### config.mk
export PLATFORM = ihp-sg13g2
export DESIGN_NAME = alarm_clock_controller
export DESIGN_NICKNAME = d
export VERILOG_FILES = /design/src/rtl/alarm_clock_controller.sv
export SDC_FILE = /design/constraint.sdc
export NUM_CORES = 1
export LEC_CHECK = 0
export BUFFER_PORTS_ARGS = -buffer_cell sg13g2_buf_2
export CORE_AREA = 25 25 115 136
export CTS_CLUSTER_SIZE = 8
export DETAILED_ROUTE_END_ITERATION = 10
export DIE_AREA = 0 0 140 161
export PLACE_DENSITY = 0.76
export SLEW_MARGIN = 40
export SYNTH_ARGS = -nofsm -noshare
export SYNTH_HDL_FRONTEND = slang
export SYNTH_SLANG_ARGS = --single-unit
### constraint.sdc
create_clock -name clk -period 1.2 [get_ports clk]
set_input_delay 0.18 -clock clk [delete_from_list [all_inputs] [get_ports clk]]
set_output_delay 0.18 -clock clk [all_outputs]
set_load 0.005 [all_outputs]
### src/rtl/alarm_clock_controller.sv
// Timekeeping and alarm sequencer: 12-hour time and alarm registers, alarm FSM
// (off/armed/ringing/snoozed) and the gated square-wave buzzer output.
module alarm_clock_controller #(
  parameter int ALARM_STEP   = 10,
  parameter int SNOOZE_SEC   = 300,
  parameter int RING_TIMEOUT = 60
) (
  input  logic       clk,
  input  logic       reset,
  input  logic       tick_1hz,
  input  logic       tick_tone,
  input  logic       sec_adj,
  input  logic       min_adj,
  input  logic       hrs_adj,
  input  logic       al_adj,
  input  logic       al_toggle,
  input  logic       snooze,
  output logic [5:0] seconds,
  output logic [5:0] minutes,
  output logic [3:0] hours,
  output logic [5:0] al_minutes,
  output logic [3:0] al_hours,
  output logic       al_on,
  output logic       ringing,
  output logic       buzzer_out
);

  localparam int RW = $clog2(RING_TIMEOUT + 1);
  localparam int SW = $clog2(SNOOZE_SEC + 1);
  localparam logic [RW-1:0] RING_LAST = RW'(RING_TIMEOUT - 1);
  localparam logic [SW-1:0] SNZ_LOAD  = SW'(SNOOZE_SEC);
  localparam logic [6:0]    AL_STEP   = 7'(ALARM_STEP);

  typedef enum logic [1:0] {S_OFF, S_ARMED, S_RINGING, S_SNOOZED} state_t;

  state_t        r_state, w_state_nxt;
  logic [5:0]    r_sec, r_min, r_al_min;
  logic [3:0]    r_hrs, r_al_hrs;
  logic [RW-1:0] r_ring_cnt, w_ring_nxt;
  logic [SW-1:0] r_snz_cnt, w_snz_nxt;
  logic          r_beep, w_beep_nxt;
  logic          r_tone, r_buzzer;
  logic          w_sec_carry, w_min_carry, w_match;
  logic [6:0]    w_al_sum;

  // Carries come only from the 1 Hz chain; adjust-driven wraps stay local.
  assign w_sec_carry = tick_1hz & (r_sec == 6'd59);
  assign w_min_carry = w_sec_carry & (r_min == 6'd59);
  assign w_al_sum    = {1'b0, r_al_min} + AL_STEP;
  assign w_match     = (r_hrs == r_al_hrs) & (r_min == r_al_min) & (r_sec == 6'd0);

  always_ff @(posedge clk) begin
    if (reset) begin
      r_sec    <= 6'd0;
      r_min    <= 6'd0;
      r_hrs    <= 4'd0;
      r_al_min <= 6'd0;
      r_al_hrs <= 4'd0;
    end else begin
      if (tick_1hz | sec_adj)
        r_sec <= (r_sec == 6'd59) ? 6'd0 : r_sec + 6'd1;
      if (w_sec_carry | min_adj)
        r_min <= (r_min == 6'd59) ? 6'd0 : r_min + 6'd1;
      if (w_min_carry | hrs_adj)
        r_hrs <= (r_hrs == 4'd11) ? 4'd0 : r_hrs + 4'd1;
      if (al_adj) begin
        if (w_al_sum >= 7'd60) begin
          r_al_min <= 6'(w_al_sum - 7'd60);
          r_al_hrs <= (r_al_hrs == 4'd11) ? 4'd0 : r_al_hrs + 4'd1;
        end else begin
          r_al_min <= w_al_sum[5:0];
        end
      end
    end
  end

  always_ff @(posedge clk) begin
    if (reset) begin
      r_state    <= S_OFF;
      r_ring_cnt <= '0;
      r_snz_cnt  <= '0;
      r_beep     <= 1'b0;
      r_tone     <= 1'b0;
      r_buzzer   <= 1'b0;
    end else begin
      r_state    <= w_state_nxt;
      r_ring_cnt <= w_ring_nxt;
      r_snz_cnt  <= w_snz_nxt;
      r_beep     <= w_beep_nxt;
      r_tone     <= r_tone ^ tick_tone;
      r_buzzer   <= (r_state == S_RINGING) & r_beep & r_tone;
    end
  end

  // Priority inside each state: al_toggle, then snooze, then match/tick.
  always_comb begin
    w_state_nxt = r_state;
    w_ring_nxt  = r_ring_cnt;
    w_snz_nxt   = r_snz_cnt;
    w_beep_nxt  = r_beep;
    case (r_state)
      S_OFF: begin
        if (al_toggle) w_state_nxt = S_ARMED;
      end
      S_ARMED: begin
        if (al_toggle) begin
          w_state_nxt = S_OFF;
        end else if (w_match) begin
          w_state_nxt = S_RINGING;
          w_ring_nxt  = '0;
          w_beep_nxt  = 1'b1;
        end
      end
      S_RINGING: begin
        if (al_toggle) begin
          w_state_nxt = S_OFF;
        end else if (snooze) begin
          w_state_nxt = S_SNOOZED;
          w_snz_nxt   = SNZ_LOAD;
        end else if (tick_1hz) begin
          if (r_ring_cnt == RING_LAST) begin
            w_state_nxt = S_ARMED;
          end else begin
            w_ring_nxt = r_ring_cnt + RW'(1);
            w_beep_nxt = ~r_beep;
          end
        end
      end
      S_SNOOZED: begin
        if (al_toggle) begin
          w_state_nxt = S_OFF;
        end else if (tick_1hz) begin
          if (r_snz_cnt == SW'(1)) begin
            w_state_nxt = S_RINGING;
            w_ring_nxt  = '0;
            w_beep_nxt  = 1'b1;
          end else begin
            w_snz_nxt = r_snz_cnt - SW'(1);
          end
        end
      end
      default: w_state_nxt = S_OFF;
    endcase
  end

  assign seconds    = r_sec;
  assign minutes    = r_min;
  assign hours      = r_hrs;
  assign al_minutes = r_al_min;
  assign al_hours   = r_al_hrs;
  assign al_on      = (r_state != S_OFF);
  assign ringing    = (r_state == S_RINGING);
  assign buzzer_out = r_buzzer;

endmodule

==> results of run 1 <==
-- placed cells by master, fill, tap and decap left out, types with 17 or more instances in the layout --
cell,synthesis,routed
o21ai_1,21,21
inv_1,21,24
nor2_1,28,24
dfrbpq_1,45,39
buf_2,1,49
nand2_1,24,24
tiehi,1,45
xnor2_1,18,18
a21oi_1,23,17
buf_1,10,69
-- kinds of logic after synthesis --
| logic type | Yosys count | share of synthesized area (%) |
|---|---|---|
| multiplexers | 7 | 2.58 |
| AO/OA/AOI/OAI | 59 | 12.1 |
| buffers and inverters | 33 | 4.28 |
| AND/OR/NAND/NOR | 143 | 27.9 |
| XOR/XNOR | 27 | 7.97 |
| other | 2 | 0.295 |
| flip-flops | 45 | 44.9 |
-- power by group through the flow --
stage	combinational, W	sequential, W	clock, W
2_1_floorplan	0.000167	0.00215	0
3_3_place_gp	0.000291	0.00213	0
3_5_place_dp	0.000302	0.00214	0
4_1_cts	0.000315	0.00211	0.000704
5_1_grt	0.000368	0.00211	0.000774
6_report	0.000329	0.00211	0.000681
-- state kept, by name, summed over array words and instances (netlist names) --
| register | cells |
|---|---|
| seconds | 6 |
| r_tone | 1 |
| r_snz_cnt | 9 |
| al_minutes | 5 |
| hours | 4 |
| al_hours | 4 |
| r_ring_cnt | 6 |
| minutes | 6 |
| r_state | 2 |
| r_beep | 1 |
| buzzer_out | 1 |
-- layout make-up --
| class | count | area share [%] |
|---|---|---|
| Clock buffer | 13 | 2.44 |
| Clock inverter | 3 | 0.250 |
| Inverter | 21 | 1.75 |
| Multi-Input combinational cell | 236 | 40.4 |
| Sequential cell | 45 | 33.9 |
| Tie cell | 46 | 5.11 |
| Timing Repair Buffer | 122 | 16.2 |
-- per-stage QoR --
stage               hold WS (ns)  instance area [um2]  total power (W)
finish                     0.143                 6540          0.00312
global route               0.117                 6540          0.00325
CTS                        0.131                 6410          0.00313
detailed placement         0.291                 6030          0.00244
global placement           0.279                 6030          0.00243
floorplan                  0.239                 5260          0.00231
-- worst max-delay path by stage --
stage,startpoint,end,slack [ns],cells after the start
after floorplan,minutes[2],r_beep,-0.02,6
after global placement,seconds[0],minutes[4],-0.01,7
after detailed placement,seconds[0],minutes[4],-0.05,7
after CTS,al_minutes[5],r_ring_cnt[5],-0.06,7
after global routing,seconds[0],hours[2],-0.19,8
final,seconds[0],r_ring_cnt[2],-0.1,9
-- layer usage --
layer,vias up,share of wire (%),global-route usage [%]
Metal4,0,3.3,0
Metal5,-,0,0
Metal3,63,38,8.81
Metal2,1179,58,18.1
Metal1,1440,-,-
-- timing repair --
item	in CTS	in global routing
setup buffers	17	6
pin swaps	24	11
gates resized for setup	16	24
setup endpoints to repair	14	33
-- worst register-to-register path: cells and delay by family, from the launching register on --
family / cells / stage delay [ns]
buf+inv: 4 / 0.41
mux: 1 / 0.16
flops: 1 / 0.20
compound gates: 1 / 0.10
simple gates: 3 / 0.33
==> impl_metrics.tcl, run 1 <==
set metrics [dict create \
    status "complete, but fails checks" \
    violations "negative setup slack" \
    grt_antenna_before_repair 0 \
    crit_family "buffers and inverters" \
    worstPathArrival_ns 1.42 \
    multiInputGateArea_um2 2640 \
    fanout_violations 0 \
    port_buffers 37 \
    grt_max_degree 9 \
    fp.dieH_um 161 \
    top_level_ports 39 \
    setup_tns_ns -0.542 \
    pwr-share-comb_pct 10.6 \
    die_area_um2 22500 \
    wl_mm 10.4 \
    start_util_pct 52.0 \
    synthToLayoutAreaGrowth_pct 33.0 \
    critPathMaxFanout 3 \
    dp_cells 454 \
    fmax_mhz 770 \
    rr_startpoint "seconds[0]" \
    maxSlewViolCount 0 \
    yosysSeqAreaShare_pct 44.9 \
    ant_nets 0 \
    internal_power_w 0.00255 \
    r2r_end "r_ring_cnt[2]" \
    wl_metal4_um 349 \
    p_per_area_nw_per_um2 477 \
    r2r_slack_ns -0.1 \
    grtUsageTotal_pct 6.45 \
    first_pass_iters 4 \
    grt_pass1_wl_mm 16.6 \
    critPathBufInv 4 \
    max_stage_delay_ns 0.20 \
    yosysMostFrequentCell "dfrbpq_1" \
    critical_path_required_ns 1.32 \
    wl_per_cell_um 21.5 \
    power.static_leakage_nw 211 \
    cpMaxStageDelayCell "dfrbpq_2" \
    cts_tree "done" \
    rsz0062_at_grt "yes" \
    synth_area_per_cell_um2 15.6 \
    relSlewSlack_pct 91.6 \
    worst_pin_slew_ns 0.210 \
    nets 491 \
    synthFlopType "dfrbpq_1" \
    drive_gt1_share_pct 20.8 \
    ys_seq_elements 45 \
    ys_top_cells_by_count "dfrbpq_1 (45), nor2_1 (28), nand2_1 (24), a21oi_1 (23)" \
    final_util_pct 69.2 \
    tap_cells 0 \
    hold_viol 0 \
    crit_path_end_kind "register" \
    hold_depth 3 \
    whs_endpoint "r_tone" \
    synth.area.top_cells "dfrbpq_1 (45%), xnor2_1 (5.3%), a21oi_1 (4.2%)" \
    hp-class "input pin to register" \
    power_frac_clock_pct 21.8 \
    fin_ws_ns -0.0986 \
    synth_top_area_cell "dfrbpq_1" \
    peakVddDrop_mv 6.35 \
    path_cells "buf_4 -> nor4_2 -> nand4_1 -> buf_4 -> nor4_2 -> buf_4 -> buf_2 -> o21ai_1 -> mux2_1" \
    cp-start-kind "register" \
    antenna_cells 0 \
    setup_violations 11 \
    cts_hold_buf 0 \
    htreeDepth 3 \
    first_iter_violations 262 \
    rows 28 \
    layout.cells.non_filler 486 \
    hp-start "tick_tone" \
    die_w_um 140 \
    yosysWarningCount 1 \
    fin_crit_sh_pct 108 \
    dp_hpwl_mm 8.09 \
    wl_metal2_mm 6.10 \
    numCtsBuffers 9 \
    switchingPower_w 0.000569 \
    gr-total-overflow 0 \
    vias 2682 \
    pre_cts_ws_ns -0.0501 \
    fin_skew_ns 0.00999 \
    design.core.area_um2 9450 \
    clk_pin_slew_worst_paths_ns 0.05 \
    cpMostUsedCell "buf_4" \
    synth_cells 316 \
    gp_congestion 0.483 \
    grt_pass1_vias 2682 \
    swShare_pct 18.2 \
    ff_latch_area_um2 2220 \
    drv_cap 0 \
    synth.cell_area_um2 4920 \
    path_class "register to register" \
    wl_metal3_mm 3.99 \
    clkLatencyLatePin_ns 0.24 \
    nFillCells 483 \
    cts.sink_count 45 \
    cts-root-buf "buf_4" \
    seq_power_share_pct 67.6 \
    reg2reg_depth 9 \
    synth.top_cell.area_share_pct 44.9 \
    synth_cell_types 31 \
    cts.path.max_buffers 2 \
    fin_crit_ns 1.30 \
    avgViaCountPerCell 5.52 \
    drcViolationCount 0 \
]
Note: power is estimated with default switching activity, not from simulation.
==> run 2, diff against run 1 <==
Settings changed: ABC_AREA set to 1, CORE_AREA 25 25 115 136 to 25 25 112 133, DIE_AREA 0 0 140 161 to 0 0 137 158.
==> run 2 against run 1 <==
Compared with the run above: the run still ends with negative setup slack unresolved; largest cell class unchanged; via count grew 2.4%; clock skew fell by 0.0023 ns; largest power group unchanged; setup slack better by 0.041 ns; count of clock-buffer cells in the layout is 4 lower; highest routed layer unchanged; non-clock buffer count up 19; sequential share of layout area increased by 0.091 points; flip-flop and latch count unchanged; critical path depth up 2; sequential power increased by 2%; hold slack better by 0.0048 ns.
==> impl_metrics.tcl, run 2 <==
set metrics [dict create \
    status "complete, but fails checks" \
    violations "negative setup slack" \
    setup_tns_ns -0.518 \
    r2r_slack_ns -0.06 \
    worstPathArrival_ns 1.37 \
    final_util_pct 71.6 \
    die_area_um2 21600 \
    fmax_mhz 795 \
    peakVddDrop_mv 7.69 \
    reg2reg_depth 11 \
    design.core.area_um2 9140 \
    cts_hold_buf 0 \
    ys_seq_elements 45 \
    p_per_area_nw_per_um2 506 \
    hold_viol 0 \
    final_common_cell "buf_1" \
    cts.path.max_buffers 2 \
    r2r_end "r_snz_cnt[6]" \
    synthToLayoutAreaGrowth_pct 42.3 \
    relSlewSlack_pct 92.2 \
    worst_pin_slew_ns 0.197 \
    fin_ws_ns -0.0575 \
    yosysMostFrequentCell "nand2_1" \
    wl_per_cell_um 20.0 \
    synth_top_area_cell "dfrbpq_1" \
    first_pass_iters 5 \
    final_area_um2 6550 \
    largest_reg_flops 9 \
    ant_nets 0 \
    hp-class "input pin to register" \
    pre_cts_ws_ns -0.0720 \
    synth.top_cell.area_share_pct 47.9 \
    top_level_ports 39 \
    crit_path_end_kind "register" \
    rr_startpoint "r_state[0]" \
    clkLatencyLatePin_ns 0.23 \
    crit_path_start "r_state[0]" \
    path_class "register to register" \
    setup_violations 17 \
    dp_hpwl_mm 7.27 \
    grtUsageTotal_pct 6.20 \
    critical_path_required_ns 1.31 \
    rows 28 \
    max_stage_delay_ns 0.22 \
    fp.dieH_um 158 \
    synth_area_per_cell_um2 13.8 \
    grt_pass1_wl_mm 15.4 \
    regMostFlops "r_snz_cnt" \
    cts.sink_count 45 \
    power.static_leakage_nw 202 \
    cts-root-buf "buf_4" \
    numCtsBuffers 9 \
    multiInputGateArea_um2 2300 \
    port_buffers 37 \
    wl_mm 10.5 \
    synthFlopType "dfrbpq_1" \
    drcViolationCount 0 \
    drive_gt1_share_pct 31.3 \
    cp-start-kind "register" \
    antenna_cells 0 \
    critPathMaxFanout 6 \
    grt_antenna_before_repair 0 \
    avgViaCountPerCell 5.24 \
    first_iter_violations 176 \
    start_util_pct 50.3 \
    grt_pass1_vias 2561 \
    fin_skew_ns 0.00772 \
    dpl_cell_area_um2 5760 \
    htreeDepth 3 \
    cpMaxStageDelayCell "dfrbpq_2" \
    path_cells "buf_8 -> nand2_2 -> inv_4 -> o21ai_1 -> o21ai_1 -> nand2_2 -> inv_4 -> buf_1 -> o21ai_1 -> nand2_1 -> a21oi_1" \
    yosysWarningCount 1 \
    synth_cell_types 30 \
    gr-total-overflow 0 \
    grt_max_degree 9 \
    ys_top_cells_by_count "nand2_1 (57), nor2_1 (47), dfrbpq_1 (45), inv_1 (45), a21oi_1 (28)" \
    die_w_um 137 \
    cts_tree "done" \
    synth.area.top_cells "dfrbpq_1 (48%), nand2_1 (9.0%), nor2_1 (7.4%)" \
    gp_congestion 0.487 \
    final_cell_mix "buf_1 (80), buf_2 (54), tiehi (45)" \
    rsz0062_at_grt "yes" \
    nets 533 \
    dp_cells 479 \
    ff_latch_area_um2 2230 \
    fin_crit_sh_pct 105 \
    nFillCells 429 \
    clk_pin_slew_worst_paths_ns 0.05 \
    synth.cell_area_um2 4600 \
    tap_cells 0 \
    synth_cells 333 \
    yosysSeqAreaShare_pct 47.9 \
    maxSlewViolCount 0 \
    cpMostUsedCell "o21ai_1" \
    layout.cells.non_filler 524 \
    cp-endpoint "r_snz_cnt[6]" \
    drv_cap 0 \
    vias 2747 \
    fanout_violations 0 \
    fin_crit_ns 1.26 \
]
## run 2: cell count changes after synthesis, sizes merged, moves of 6 or more
cell / before / now
buf: 12 / 6
inv: 21 / 51
mux2: 7 / 0
nand2: 24 / 63
nand3: 6 / 12
nor2: 28 / 49
nor3: 17 / 23
nor4: 22 / 4
or3: 7 / 0
or4: 7 / 0
xnor2: 18 / 11
## run 2: area by class of cell
type / instances / area share (%)
Multi-Input combinational cell: 229 / 35.1
Tie cell: 46 / 5.10
Clock buffer: 9 / 1.99
Sequential cell: 45 / 34.0
Clock inverter: 3 / 0.249
Timing Repair Buffer: 141 / 18.7
Inverter: 51 / 4.85
## run 2: critical path, delay by kind of cell (launching register included)
kind | cells | cell delay, ns
AOI/OAI and AO/OA | 4 | 0.36
buffers and inverters | 4 | 0.31
and+or+nand+nor | 3 | 0.26
DFF | 1 | 0.22
## run 2: metal layers
| metal | vias to the layer above | wire, um | GRT usage, % |
|---|---|---|---|
| Metal3 | 136 | 3930 | 8.49 |
| Metal4 | 0 | 670 | 0 |
| Metal5 | - | 0 | 0 |
| Metal2 | 1173 | 5900 | 17.6 |
| Metal1 | 1438 | - | - |
## run 2: worst min-delay path by stage
stage / startpoint / to / slack [ns] / cells after the start
floorplan: r_ring_cnt[1] / r_ring_cnt[1] / 0.26 / 2
global placement: r_ring_cnt[1] / r_ring_cnt[1] / 0.28 / 2
detailed placement: r_tone / r_tone / 0.30 / 2
CTS: tick_tone / r_tone / 0.13 / 3
global route: al_adj / al_minutes[5] / 0.13 / 2
finish: tick_tone / r_tone / 0.15 / 3
## run 2: timing repair
action,in CTS,in global routing
gates resized for setup,37,63
cloned,0,0
pin swaps,19,34
setup endpoints to repair,26,35
setup buffers,17,20
## run 2: cell families after synthesis
group / Yosys count / share of synthesized area, %
AOI/OAI and AO/OA: 48 / 9.74
DFF: 45 / 47.9
other: 2 / 0.315
and+or+nand+nor: 166 / 29.7
buffers and inverters: 57 / 7.61
xor gates and xnor gates: 15 / 4.73
## run 2: metrics by stage
stage	total power (W)	hold WS, ns
finish	0.00331	0.148
global route	0.00345	0.126
CTS	0.00324	0.131
detailed placement	0.00258	0.300
global placement	0.00257	0.284
floorplan	0.00241	0.265
## run 2: power breakdown
part	switching, W	total [W]	internal (W)
Clock	0.000340	0.000624	0.000284
Sequential	0.0000367	0.00215	0.00212
Combinational	0.000301	0.000534	0.000233
Total	0.000678	0.00331	0.00263
